**src/rtl/lzs_encode_pack.sv**
```systemverilog
// LZS token packer: serialises literal/match/end tokens into MSB-first 16-bit words.
// Latency: a token's first field lands in the accumulator on its accept edge; a word is visible the cycle after 16 bits are pending.
// Backpressure: out_ready low stops pops; once 16+ bits are pending, appends and tok_ready stall until the next pop.
//
// Ports:
//   clk, rst       clock; asynchronous active-high reset
//   start          one-cycle pulse, begins a stream from IDLE
//   tok_valid/rdy  token handshake; tok_type 00 lit, 01 match, 10/11 end
//   tok_lit/off/len literal byte, match offset (1..2047), match length (2..4095)
//   out_data/valid/ready  packed word handshake, first stream bit at out_data[15]
//   done           one-cycle pulse after the final padded word is accepted
module lzs_encode_pack (
    input  logic        clk,
    input  logic        rst,
    input  logic        start,
    input  logic        tok_valid,
    output logic        tok_ready,
    input  logic [1:0]  tok_type,
    input  logic [7:0]  tok_lit,
    input  logic [10:0] tok_off,
    input  logic [11:0] tok_len,
    output logic [15:0] out_data,
    output logic        out_valid,
    input  logic        out_ready,
    output logic        done
);

    typedef enum logic [2:0] {
        S_IDLE,
        S_TOK,
        S_LEN,
        S_EXT,
        S_FLUSH,
        S_DONE
    } state_t;

    state_t      state, state_n;
    logic [31:0] acc, acc_n, acc_pop;
    logic [5:0]  cnt, cnt_n, cnt_pop;
    logic [11:0] len_q, len_n;
    logic [11:0] ext_q, ext_n;

    logic        pop;
    logic        append_ok;
    logic        app;
    logic        flush_round;
    logic [12:0] fld;
    logic [3:0]  fw;
    logic [5:0]  sh;

    assign out_valid = (cnt >= 6'd16);
    assign out_data  = acc[31:16];
    assign done      = (state == S_DONE);

    assign pop       = out_valid && out_ready;
    assign acc_pop   = pop ? {acc[15:0], 16'h0000} : acc;
    assign cnt_pop   = pop ? (cnt - 6'd16) : cnt;
    // cnt <= 31 always, so an append after a pop starts at bit <= 15 and a
    // 13-bit field still fits inside the accumulator.
    assign append_ok = (cnt < 6'd16) || pop;

    always_ff @(posedge clk or posedge rst) begin
        if (rst) begin
            state <= S_IDLE;
            acc   <= 32'h0;
            cnt   <= 6'd0;
            len_q <= 12'd0;
            ext_q <= 12'd0;
        end else begin
            state <= state_n;
            acc   <= acc_n;
            cnt   <= cnt_n;
            len_q <= len_n;
            ext_q <= ext_n;
        end
    end

    always_comb begin
        state_n     = state;
        len_n       = len_q;
        ext_n       = ext_q;
        tok_ready   = 1'b0;
        app         = 1'b0;
        flush_round = 1'b0;
        fld         = 13'h0;
        fw          = 4'd0;

        case (state)
            S_IDLE: begin
                if (start) state_n = S_TOK;
            end
            S_TOK: begin
                tok_ready = append_ok;
                if (tok_valid && append_ok) begin
                    app = 1'b1;
                    case (tok_type)
                        2'b00: begin
                            fld = {4'b0000, 1'b0, tok_lit};
                            fw  = 4'd9;
                        end
                        2'b01: begin
                            len_n   = tok_len;
                            state_n = S_LEN;
                            if (tok_off < 11'd128) begin
                                fld = {4'b0000, 2'b11, tok_off[6:0]};
                                fw  = 4'd9;
                            end else begin
                                fld = {2'b10, tok_off};
                                fw  = 4'd13;
                            end
                        end
                        default: begin
                            // End marker; reserved type is treated the same.
                            fld     = {4'b0000, 9'b110000000};
                            fw      = 4'd9;
                            state_n = S_FLUSH;
                        end
                    endcase
                end
            end
            S_LEN: begin
                if (append_ok) begin
                    app = 1'b1;
                    if (len_q <= 12'd4) begin
                        // 2,3,4 -> 00,01,10
                        fld     = {11'h0, len_q[1:0] - 2'd2};
                        fw      = 4'd2;
                        state_n = S_TOK;
                    end else if (len_q <= 12'd7) begin
                        // 5,6,7 -> 1100,1101,1110
                        fld     = {9'h0, 2'b11, len_q[1:0] - 2'd1};
                        fw      = 4'd4;
                        state_n = S_TOK;
                    end else begin
                        fld     = 13'h000F;
                        fw      = 4'd4;
                        ext_n   = len_q - 12'd8;
                        state_n = S_EXT;
                    end
                end
            end
            S_EXT: begin
                if (append_ok) begin
                    app = 1'b1;
                    fw  = 4'd4;
                    if (ext_q >= 12'd15) begin
                        fld   = 13'h000F;
                        ext_n = ext_q - 12'd15;
                    end else begin
                        fld     = {9'h0, ext_q[3:0]};
                        state_n = S_TOK;
                    end
                end
            end
            S_FLUSH: begin
                // Bits below cnt are always zero, so rounding cnt up to a
                // word boundary is all the padding needed.
                if (cnt_pop == 6'd0) begin
                    state_n = S_DONE;
                end else if (cnt_pop <= 6'd16) begin
                    flush_round = 1'b1;
                end
            end
            S_DONE: begin
                state_n = S_IDLE;
            end
            default: begin
                state_n = S_IDLE;
            end
        endcase

        // Left-justify the field just below the bits that survive the pop.
        sh    = 6'd32 - {2'b00, fw} - cnt_pop;
        acc_n = acc_pop;
        cnt_n = cnt_pop;
        if (app) begin
            acc_n = acc_pop | ({19'h0, fld} << sh);
            cnt_n = cnt_pop + {2'b00, fw};
        end
        if (flush_round) begin
            cnt_n = 6'd16;
        end
    end

endmodule
```
**config.mk**
```make
export PLATFORM = ihp-sg13g2
export DESIGN_NAME = lzs_encode_pack
export DESIGN_NICKNAME = d
export VERILOG_FILES = /design/src/rtl/lzs_encode_pack.sv
export SDC_FILE = /design/constraint.sdc
export NUM_CORES = 1
export LEC_CHECK = 0
export ABC_AREA = 0
export BUFFER_PORTS_ARGS = -buffer_cell sg13g2_buf_4
export CAP_MARGIN = 20
export CORE_ASPECT_RATIO = 1.4
export CORE_MARGIN = 18
export CORE_UTILIZATION = 50
export DETAILED_ROUTE_END_ITERATION = 7
export PLACE_DENSITY = 0.7
export SLEW_MARGIN = 15
export SYNTH_ARGS = -nofsm -noshare
export SYNTH_HDL_FRONTEND = slang
export SYNTH_SLANG_ARGS = --single-unit
```
**constraint.sdc**
```tcl
create_clock -name clk -period 3.05 [get_ports clk]
set_input_delay 0.61 -clock clk [delete_from_list [all_inputs] [get_ports clk]]
set_output_delay 0.61 -clock clk [all_outputs]
set_load 0.05 [all_outputs]
```
---- After elaboration in Yosys (flattened, before gate mapping) ----
Index checks and enable logic that the tools add are counted.
storage, ports and cells
  bits in registers ....................... 65
  bits of input ports ..................... 38
cells by class
  $add $sub $neg .......................... 8
  magnitude comparators ................... 7
  equality and inequality tests ........... 16
  shift operators ......................... 1
  mux-type cells .......................... 44
  bitwise logic cells ..................... 1
  reduce and logical (&&, ||, !) cells .... 11
operators by type and width
  kind                                                         count
  two-way mux 32 bit                                           2
  two-way mux 12 bit                                           5
  case mux 13 bit (3 select lines)                             1
  two-way mux 3 bit                                            11
  OR 32 bit                                                    1
  << shifter 13 x 6 -> 32 bit                                  1
  two-way mux 13 bit                                           2
  case mux 13 bit (2 select lines)                             1
  <= comparator 12 x 3 -> 1 bit, second input constant         2
  case mux 12 bit (2 select lines)                             1
  subtractor 12 x 4 -> 12 bit, second input constant           2
  two-way mux 4 bit                                            5
  inequality test 2 bit, second input constant                 10
  two-way mux 6 bit                                            3
  case mux 3 bit (5 select lines)                              1
  >= comparator 12 x 4 -> 1 bit, second input constant         1
  case mux 4 bit (3 select lines)                              1
  less-than comparator 11 x 8 -> 1 bit, second input constant  1
  AND reduction 7 bit                                          1
  adder 6 x 4 -> 6 bit                                         1
  == test 3 x 2 -> 1 bit, second input constant                2
  == test 3 bit, second input constant                         2
  >= comparator 6 x 5 -> 1 bit, second input constant          1
  <= comparator 6 x 5 -> 1 bit, second input constant          1
  21 further kinds                                             29

---- Depth between registers and ports, before layout ----
Gate-level depths: netlist of run 1.
  word-level depth ........................ 11
  gate-level depth with buffers ........... 17
  depth with buffers taken out ............ 11

---- Worst setup path before layout of run 1 ----
No wires, ideal clock.
  kind .................................... in2reg
  start ................................... input port out_ready
  end ..................................... register acc[27]
  library setup time ...................... 0.125 ns
  arrival time ............................ 2.301 ns
  data required time ...................... 2.925 ns
  path slack .............................. 0.625 ns
  stages .................................. 15
  buffers on the path ..................... 5
  cells stage by stage .................... buf_2 -> inv_1 -> nand2_1 -> buf_4 -> nand3_1 -> buf_2 -> xor2_1 -> buf_2 -> xor2_1 -> buf_4 -> mux2_1 -> and2_1 -> mux2_1 -> a221oi_1 -> o21ai_1
between the ends
  word-level cells in the longest chain between the ends .. 10
  elaborated cells on any way between the ends .. 21
  classes of those cells .................. 2 x add/sub; 1 x shift; 14 x mux; 1 x bitwise; 3 x reduce/logical
ends and longest elaborated chain
  element                          RTL line  source
  start, declared                  24        input logic out_ready,
  logical AND 1 bit *              55        assign pop = out_valid && out_ready;
  logical OR 1 bit                 60        assign append_ok = (cnt < 6'd16) || pop;
  logical AND 1 bit                94        if (tok_valid && append_ok) begin
  two-way mux 4 bit                94
  case mux 4 bit (3 select lines)  88        case (state)
  subtractor 6 x 4 -> 6 bit        173       sh = 6'd32 - {2'b00, fw} - cnt_pop;
  subtractor 6 bit                 173
  << shifter 13 x 6 -> 32 bit      177       acc_n = acc_pop | ({19'h0, fld} << sh);
  OR 32 bit                        177
  two-way mux 32 bit *             176       if (app) begin
  named net acc_n[27]              38        logic [31:0] acc, acc_n, acc_pop;
  end signal, assigned             71        acc <= acc_n;
  end, declared                    38
The timed path passes the listed nets; every way through them passes the cells marked *.
A chain may end at the register's enable or synchronous reset.

---- Worst setup path in the final report of run 1 ----
  start ................................... register len_q[7]
  end ..................................... register acc[27]
between the ends
  word-level cells in the longest chain between the ends .. 9
  elaborated cells on any way between the ends .. 14
  classes of those cells .................. 2 x add/sub; 2 x order compare; 1 x shift; 8 x mux; 1 x bitwise
ends and longest elaborated chain
  element                          RTL line  source
  start, declared                  40        logic [11:0] len_q, len_n;
  start signal, assigned           73        len_q <= len_n;
  <= comparator 12 x 3 -> 1 bit    124       if (len_q <= 12'd4) begin
  two-way mux 3 bit                124
  two-way mux 3 bit                122       if (append_ok) begin
  case mux 4 bit (3 select lines)  88
  subtractor 6 x 4 -> 6 bit        173
  subtractor 6 bit                 173
  << shifter 13 x 6 -> 32 bit *    177
  OR 32 bit *                      177
  two-way mux 32 bit *             176
  named net acc_n[27]              38
Marks and branches as above.

==> results of run 1 <==
## how the worst max path moves through the flow
stage,endpoint,cells after the start,start
final,acc[27]$_DFF_PP0_,10,len_q[7]$_DFFE_PP0P_
after global routing,acc[15]$_DFF_PP0_,11,cnt[5]$_DFF_PP0_
after CTS,acc[27]$_DFF_PP0_,10,len_q[7]$_DFFE_PP0P_
after detailed placement,acc[26]$_DFF_PP0_,12,tok_valid
after global placement,acc[7]$_DFF_PP0_,12,tok_valid
after floorplan,acc[27]$_DFF_PP0_,15,out_ready
## metrics by stage
| step | power (W) | instances | area (sq um) |
|---|---|---|---|
| floorplan | 0.00400 | 663 | 9230 |
| global placement | 0.00444 | 719 | 9880 |
| detailed placement | 0.00450 | 719 | 9880 |
| CTS | 0.00565 | 751 | 10700 |
| global route | 0.00602 | 751 | 10700 |
| finish | 0.00565 | 751 | 10700 |
## area by class of cell
cell class | count | area [sq um] | share of cell area, %
Clock buffer | 17 | 749 | 6.99
Clock inverter | 15 | 81.6 | 0.762
Multi-Input combinational cell | 503 | 5240 | 48.9
Sequential cell | 65 | 3180 | 29.7
Inverter | 24 | 131 | 1.22
Timing Repair Buffer | 127 | 1330 | 12.4
## power breakdown
group          internal [W]  total (W)  switching [W]
sequential          0.00166    0.00186       0.000196
combinational       0.00110    0.00267        0.00157
clock              0.000798    0.00113       0.000326
## critical path, delay by kind of cell, from the launching register on
kind                   cells  cell delay [ns]
flip-flops                 1             0.21
buffers and inverters      1             0.25
AND/OR/NAND/NOR            6             1.26
AO/OA/AOI/OAI              3             0.76
## registers in the layout, indices dropped and copies added (netlist names)
name / cells
acc: 32
cnt: 6
ext_q: 12
len_q: 12
state: 3
## metal layers
layer | GRT usage [%] | vias up
Metal5 | 0 | -
Metal4 | 0.507 | 0
Metal3 | 12.4 | 211
Metal2 | 25.9 | 2427
Metal1 | - | 2533
## cells by family after synthesis
group | after synthesis | share of synthesized area [%]
multiplexers | 50 | 9.94
AND/OR/NAND/NOR | 252 | 24.4
flip-flops | 65 | 34.5
buffers and inverters | 95 | 8.80
AO/OA/AOI/OAI | 186 | 20.0
XOR/XNOR | 15 | 2.36
## cells in the final DEF (no fill, tap or decap), types with 8 or more instances in the layout
cell type	synthesis	routed
nor2b_1	10	10
a21oi_1	47	47
buf_16	0	16
dfrbpq_1	65	65
o21ai_1	89	89
inv_1	24	39
a21o_1	11	11
nand2b_1	24	24
nand4_1	10	10
mux2_1	44	44
buf_4	6	56
or2_1	10	10
nand3_1	17	17
nor3_1	29	29
a221oi_1	12	12
buf_1	45	69
nand3b_1	8	8
and2_1	22	22
a22oi_1	26	26
xnor2_1	10	10
nor2_1	40	40
nand2_1	56	56
==> results.ini, run 1 <==
[run_status]
status = finished, violations left
violations = max-fanout violations

[synthesis]
synth_cell_types = 37
synthCells = 663
synthMostInstantiatedCell = o21ai_1
synthFlopType = dfrbpq_1
synth_top_area_share_pct = 34.5
synthTopCellsByCount = 89 x o21ai_1, 65 x dfrbpq_1, 56 x nand2_1, 47 x a21oi_1, 45 x buf_1
synth-seq-area-share_pct = 34.5
netlist_area_sq_um = 9230
yosysWarnings = 1
yosys-top-cells-area = dfrbpq_1 34%, o21ai_1 8.7%, mux2_1 8.6%
synth_top_cell_by_area = dfrbpq_1
synthesis.nets = 701
synth_area_per_cell_sq_um = 13.9
ys_ff_latch = 65

[finish]
synthToLayoutAreaGrowth_pct = 16.0
num-fill-cells = 1002
utilization_pct = 59.1
antenna_cells = 0
final_nets = 776
drive_gt1_share_pct = 12.0

[global_routing]
grt_pass1_wl_mm = 31.9
grt_pass1_vias = 4832
grt_max_degree = 17
grt_remaining_overflow = 0
grt_util_all_layers_pct = 9.37
antenna_found_initial = 0

[min_path]
hold_end = acc[1]$_DFF_PP0_
min-delay-start = acc[1]$_DFF_PP0_
whs_path_depth = 2
hp-class = flop to flop

[sta]
whs_ns = 0.284
maxSlewViolCount = 0
finClkSkew_ns = 0.00772
worst_slew_pin_slew_ns = 0.479
post-route-worst-setup-slack_ns = 0.443
fmax_ghz = 0.384
setup_violations = 0
period_needed_ns = 2.61
rsz0062_at_grt = no
relSlewSlack_pct = 80.9
post-route-period-util_pct = 85.5
drv_fanout = 1
hold_violations = 0
fin_setup_tns_ns = 0

[clocking]
cts.sinks = 65
cts_tree = done
cts_setup_buffers = 0
cts_hold_buf = 0
cts_root_buffer = buf_8
h-tree-depth = 4
path_clk_slew_ns = 0.03
post_cts_resize_count = 0
clk_latency_ns = 0.30
clock_path_buffers = 2
cts-buffers-inserted = 17

[detailed_routing]
drtAntennaViolNets = 0
wl_metal4_mm = 1.42
drtIter0Drc = 374
vias = 5171
highest_layer = Metal4
drt-metal2-wl_mm = 10.9
drt_wl_total_mm = 19.8
drt_first_pass_iters = 5
avgRoutedWirePerCell_microns = 26.3
wl_metal3_mm = 7.44
drt-vias-per-instance = 6.89
drc = 0

[die]
io_pins = 57
initial_utilization_pct = 50.9
rows = 42
n_tap_cell = 0
die_y_microns = 197
core_sq_um = 18100
die_area_sq_um = 29700
die_w_microns = 151

[worst_setup_path]
cp_max_fo = 8
regToRegSetupSlack_ns = 0.44
path_cells = nor4_1, and4_1, nand3_1, a221oi_1, or2_1, nor3_1, or3_1, a221oi_1, buf_1, o21ai_1
worstSetupEndpointType = flop
r2r_start = len_q[7]$_DFFE_PP0P_
rr_worst_depth = 10
slowest_stage = a221oi_1
crit_top_cell = a221oi_1
slowest_delay_ns = 0.38
path_class = flop to flop
cp.arrival_ns = 2.78
required_ns = 3.22
reg2reg_to = acc[27]$_DFF_PP0_
cp-start-kind = flop

[pwr]
p_per_area_nw_per_um2 = 528
p_leak_nw = 529
peakVddDrop_mv = 11.3

[placed_design]
dp_slack_ns = 0.225
routabilityCongestion = 0.526
dp_hpwl_mm = 15.9
numPortBuffers = 56

[run]
drv_cap = 0

No activity file was read; power rests on OpenSTA's default activity.
==> inputs of run 2 (changes only) <==
==> constraint.sdc (replaced) <==
create_clock -name clk -period 2.9 [get_ports clk]
set_input_delay 0.58 -clock clk [delete_from_list [all_inputs] [get_ports clk]]
set_output_delay 0.58 -clock clk [all_outputs]
set_load 0.05 [all_outputs]
==> results.ini, run 2 (synthesis gave the netlist of run 1 again) <==
[worst_setup_path]
cp_max_fo = 8  ; unchanged
cp.arrival_ns = 2.75  ; -0.03 ns
required_ns = 3.06  ; -0.16 ns
cp-start-kind = flop
worstSetupEndpointType = flop
path_class = flop to flop

[detailed_routing]
vias = 5010  ; -3.1%
wl_metal4_mm = 1.14  ; -20%
drtIter0Drc = 281  ; -25%
drtAntennaViolNets = 0  ; unchanged
drt-vias-per-instance = 6.64  ; -3.6%
drt_first_pass_iters = 4  ; -1
wl_metal3_mm = 7.78  ; +4.6%
avgRoutedWirePerCell_microns = 26.6  ; +1.2%
drc = 0  ; unchanged
drt-metal2-wl_mm = 11.2  ; +2.6%
drt_wl_total_mm = 20.1  ; +1.7%
highest_layer = Metal4

[finish]
final_nets = 780  ; +0.52%
final_common_cell = o21ai_1
top_register = acc
antenna_cells = 0  ; unchanged
num-fill-cells = 991  ; -1.1%
largest_reg_flops = 32  ; unchanged
reg_top3 = acc: 32 flops, ext_q: 12 flops, len_q: 12 flops
drive_gt1_share_pct = 11.9  ; -0.063 points
utilization_pct = 59.2  ; +0.16 points
synthToLayoutAreaGrowth_pct = 16.3
layout_common_cells = 89 x o21ai_1, 73 x buf_1, 65 x dfrbpq_1

[clocking]
h-tree-depth = 4  ; unchanged
cts_hold_buf = 0  ; unchanged
path_clk_slew_ns = 0.03  ; about the same
clock_path_buffers = 2  ; unchanged
cts_root_buffer = buf_8
cts.sinks = 65  ; unchanged
clk_latency_ns = 0.30  ; about the same
cts-buffers-inserted = 17  ; unchanged
cts_setup_buffers = 0  ; unchanged
post_cts_resize_count = 0  ; unchanged
cts_tree = done

[global_routing]
grt_util_all_layers_pct = 9.45  ; +0.081 points
grt_pass1_wl_mm = 32.3  ; +1.4%
grt_max_degree = 17  ; unchanged
grt_remaining_overflow = 0  ; unchanged
antenna_found_initial = 0  ; unchanged
grt_pass1_vias = 5008  ; +3.6%

[sta]
relSlewSlack_pct = 82.6  ; +1.7 points
finClkSkew_ns = 0.0175  ; +0.00976 ns
hold_violations = 0  ; unchanged
fin_setup_tns_ns = 0  ; unchanged
worst_slew_pin_slew_ns = 0.436  ; -0.0430 ns
drv_fanout = 1  ; unchanged
rsz0062_at_grt = no
setup_violations = 0  ; unchanged
post-route-period-util_pct = 89.2  ; +3.7 points
maxSlewViolCount = 0  ; unchanged
fmax_ghz = 0.387  ; +0.80%
period_needed_ns = 2.59  ; -0.0207 ns

[run_status]
status = finished, violations left
violations = max-fanout violations

[pwr]
p_leak_nw = 530  ; +0.23%
p_per_area_nw_per_um2 = 557  ; +5.6%
peakVddDrop_mv = 15.1  ; +34%

[placed_design]
numPortBuffers = 56  ; unchanged
dp_hpwl_mm = 16.1  ; +0.92%
routabilityCongestion = 0.529  ; +0.51%

[die]
io_pins = 57  ; unchanged
n_tap_cell = 0  ; unchanged
initial_utilization_pct = 50.9  ; unchanged
die_y_microns = 197  ; unchanged
core_sq_um = 18100  ; unchanged
die_w_microns = 151  ; unchanged
rows = 42  ; unchanged
die_area_sq_um = 29700  ; unchanged

[min_path]
hp-class = flop to flop

[run]
drv_cap = 0  ; unchanged

run 2: cell type report:
type	count	area [sq um]	area share (%)
multi-input combinational	503	5240	48.7
sequential	65	3180	29.6
timing repair buffer	131	1360	12.7
clock buffer	17	749	6.98
inverter	24	131	1.22
clock inverter	15	81.6	0.760
run 2: critical path, cell delays in order (launching register included):
cell and delay [ns]:
dfrbpq_1 0.20, nor4_1 0.33, and4_1 0.29, nand3_1 0.25
a221oi_1 0.28, or2_1 0.21, buf_1 0.15, xnor2_1 0.31
mux2_2 0.26, a22oi_1 0.10, o21ai_1 0.07
run 2: power by group:
group          switching [W]  internal, W  total, W
sequential          0.000205      0.00175   0.00195
clock               0.000351     0.000840   0.00119
combinational        0.00167      0.00117   0.00284
run 2: stage by stage:
step | instance area, sq um | hold slack (ns) | setup WS [ns] | power, W | instances
finish | 10700 | 0.280 | 0.314 | 0.00599 | 755
global route | 10700 | 0.297 | 0.0694 | 0.00634 | 755
CTS | 10700 | 0.282 | 0.368 | 0.00598 | 755
detailed placement | 9910 | 0.274 | 0.233 | 0.00476 | 723
global placement | 9910 | 0.269 | 0.299 | 0.00469 | 723
floorplan | 9230 | 0.260 | 0.505 | 0.00420 | 663
run 2: path summary, 6_finish.rpt:
check	slack, ns	startpoint	depth (start not counted)	to
worst min-delay path	0.28	acc[12]$_DFF_PP0_	2	acc[12]$_DFF_PP0_
min in group asynchronous	0.64	rst	2	ext_q[9]$_DFFE_PP0P_
max in group asynchronous	1.71	rst	4	acc[4]$_DFF_PP0_
worst min register to register	0.28	acc[12]$_DFF_PP0_	2	acc[12]$_DFF_PP0_
worst max-delay path	0.31	len_q[7]$_DFFE_PP0P_	10	acc[25]$_DFF_PP0_
worst max register to register	0.31	len_q[7]$_DFFE_PP0P_	10	acc[25]$_DFF_PP0_
run 2: layer usage:
layer,GRT usage [%],vias to the layer above
Metal5,0,-
Metal4,0.894,0
Metal3,12.8,160
Metal2,25.3,2305
Metal1,-,2545
==> inputs of run 3 (changes only) <==
--- a/config.mk
+++ b/config.mk
@@ -10,9 +10,8 @@
 export CAP_MARGIN = 20
 export CORE_ASPECT_RATIO = 1.4
 export CORE_MARGIN = 18
-export CORE_UTILIZATION = 50
+export CORE_UTILIZATION = 45
 export DETAILED_ROUTE_END_ITERATION = 7
-export PLACE_DENSITY = 0.7
 export SLEW_MARGIN = 15
 export SYNTH_ARGS = -nofsm -noshare
 export SYNTH_HDL_FRONTEND = slang
==> results.ini, run 3 (synthesis gave the netlist of run 1 again) <==
[run_status]
status = finished, violations left
violations = max-fanout violations

[worst_setup_path]
rr_worst_depth = 11  ; +1
cp.arrival_ns = 2.65  ; -0.10 ns
worstSetupEndpointType = flop
required_ns = 3.07  ; about the same
regToRegSetupSlack_ns = 0.42  ; +0.11 ns
reg2reg_to = acc[27]$_DFF_PP0_
cp_max_fo = 8  ; unchanged
r2r_start = len_q[7]$_DFFE_PP0P_
path_class = flop to flop
cp-start-kind = flop

[pwr]
combinationalPowerShare_pct = 47.7  ; +0.2 points
peakVddDrop_mv = 8.44  ; -44%
seq_power_share_pct = 32.4  ; -0.2 points
p_total_w = 0.00602  ; +0.52%
p_switching_w = 0.00223  ; +0.25%
swShare_pct = 37.1  ; -0.10 points
p_per_area_nw_per_um2 = 559  ; +0.39%
intPower_w = 0.00378  ; +0.68%
clkPwrFrac_pct = 19.9  ; about the same
p_leak_nw = 644  ; +22%

[detailed_routing]
drtIter0Drc = 323  ; +15%
drtAntennaViolNets = 0  ; unchanged
avgRoutedWirePerCell_microns = 27.0  ; +1.3%
drt_wl_total_mm = 20.4  ; +1.4%
drt-vias-per-instance = 6.75  ; +1.7%
drt_first_pass_iters = 4  ; unchanged
drc = 0  ; unchanged
vias = 5101  ; +1.8%

[clocking]
clk_latency_ns = 0.29  ; about the same
post_cts_resize_count = 0  ; unchanged
cts_setup_buffers = 0  ; unchanged
clock_path_buffers = 2  ; unchanged
cts-buffers-inserted = 17  ; unchanged
cts_root_buffer = buf_8
cts_tree = done
h-tree-depth = 4  ; unchanged
cts.sinks = 65  ; unchanged
path_clk_slew_ns = 0.03  ; about the same
cts_hold_buf = 0  ; unchanged

[sta]
maxSlewViolCount = 0  ; unchanged
fin_setup_tns_ns = 0  ; unchanged
rsz0062_at_grt = no
fmax_ghz = 0.403  ; +4.3%
setup_violations = 0  ; unchanged
relSlewSlack_pct = 81.2  ; -1.4 points
finClkSkew_ns = 0.00321  ; -0.0143 ns
period_needed_ns = 2.48  ; -0.106 ns
worst_slew_pin_slew_ns = 0.471  ; +0.0348 ns
drv_fanout = 1  ; unchanged
whs_ns = 0.278  ; -0.00246 ns
post-route-period-util_pct = 85.5  ; -3.7 points
hold_violations = 0  ; unchanged

[die]
core_sq_um = 20000  ; +10%
die_w_microns = 157  ; +4.1%
initial_utilization_pct = 46.1  ; -4.8 points
n_tap_cell = 0  ; unchanged
die_area_sq_um = 32300  ; +8.7%
rows = 44  ; +4.8%
die_y_microns = 205  ; +4.4%
io_pins = 57  ; unchanged

[finish]
drive_gt1_share_pct = 12.4  ; +0.51 points
top_register = acc
largest_reg_flops = 32  ; unchanged
layoutNonFillerInstCount = 756  ; +0.13%
final_common_cell = o21ai_1
reg_top3 = acc: 32 flops, ext_q: 12 flops, len_q: 12 flops
antenna_cells = 0  ; unchanged
utilization_pct = 53.7  ; -5.5 points
synthToLayoutAreaGrowth_pct = 16.5
final_nets = 781  ; +0.13%
layout_common_cells = 89 x o21ai_1, 70 x buf_1, 65 x dfrbpq_1

[global_routing]
antenna_found_initial = 0  ; unchanged
grt_remaining_overflow = 0  ; unchanged
grt_pass1_vias = 4854  ; -3.1%
grt_util_all_layers_pct = 8.75  ; -0.70 points
grt_pass1_wl_mm = 32.2  ; -0.36%
grt_max_degree = 17  ; unchanged

[min_path]
min-delay-start = acc[1]$_DFF_PP0_
hold_end = acc[1]$_DFF_PP0_
hp-class = flop to flop
whs_path_depth = 2  ; unchanged

[run]
drv_cap = 0  ; unchanged

[placed_design]
routabilityCongestion = 0.543  ; +2.7%
dp_cells = 724  ; +0.14%
numPortBuffers = 56  ; unchanged
dp_hpwl_mm = 16.4  ; +2.0%

-- run 3: cell types whose count changed in the layout (fill, tap and decap cells not counted) --
cell | before | now
buf_2 | 2 | 6
buf_1 | 73 | 70
-- run 3: through the flow --
stage | setup WS, ns | instance area, sq um
after detailed placement | 0.264 | 9930
after global placement | 0.315 | 9930
after global routing | 0.177 | 10800
after CTS | 0.443 | 10800
after floorplan | 0.505 | 9230
final | 0.420 | 10800
-- run 3: worst max path at each step --
stage | startpoint | endpoint | slack, ns | depth (start not counted)
2_1_floorplan | out_ready | acc[27]$_DFF_PP0_ | 0.50 | 15
4_1_cts | len_q[7]$_DFFE_PP0P_ | acc[22]$_DFF_PP0_ | 0.44 | 10
6_report | len_q[7]$_DFFE_PP0P_ | acc[27]$_DFF_PP0_ | 0.42 | 11
3_3_place_gp | tok_valid | acc[22]$_DFF_PP0_ | 0.31 | 12
5_1_grt | len_q[7]$_DFFE_PP0P_ | acc[22]$_DFF_PP0_ | 0.18 | 10
3_5_place_dp | tok_valid | acc[22]$_DFF_PP0_ | 0.26 | 12
-- run 3: layout make-up --
type	count	area, sq um
Clock inverter	15	81.6
Timing Repair Buffer	132	1380
Inverter	24	131
Sequential cell	65	3180
Clock buffer	17	749
Multi-Input combinational cell	503	5240
Fill cell	1162	9280
-- run 3: routing by layer --
layer   wire length [microns]  global-route usage [%]  up-vias
Metal4                   1210                   0.319        2
Metal2                  11500                    24.5     2353
Metal1                      -                       -     2549
Metal5                      2                       0        -
Metal3                   7720                    11.6      197
-- run 3: critical path, stage by stage, from the launching register on --
cell,delay [ns]
dfrbpq_1,0.21
nor4_1,0.30
and4_1,0.28
nand3_1,0.25
xor2_1,0.16
xor2_1,0.27
buf_2,0.20
mux2_1,0.20
mux2_2,0.16
mux2_1,0.13
a221oi_1,0.13
o21ai_1,0.07
-- run 3: power groups by stage --
stage | sequential, W | combinational [W] | clock [W]
2_1_floorplan | 0.00187 | 0.00234 | 0
3_3_place_gp | 0.00195 | 0.00279 | 0
3_5_place_dp | 0.00196 | 0.00284 | 0
4_1_cts | 0.00195 | 0.00286 | 0.00121
5_1_grt | 0.00199 | 0.00314 | 0.00125
6_report | 0.00195 | 0.00287 | 0.00120
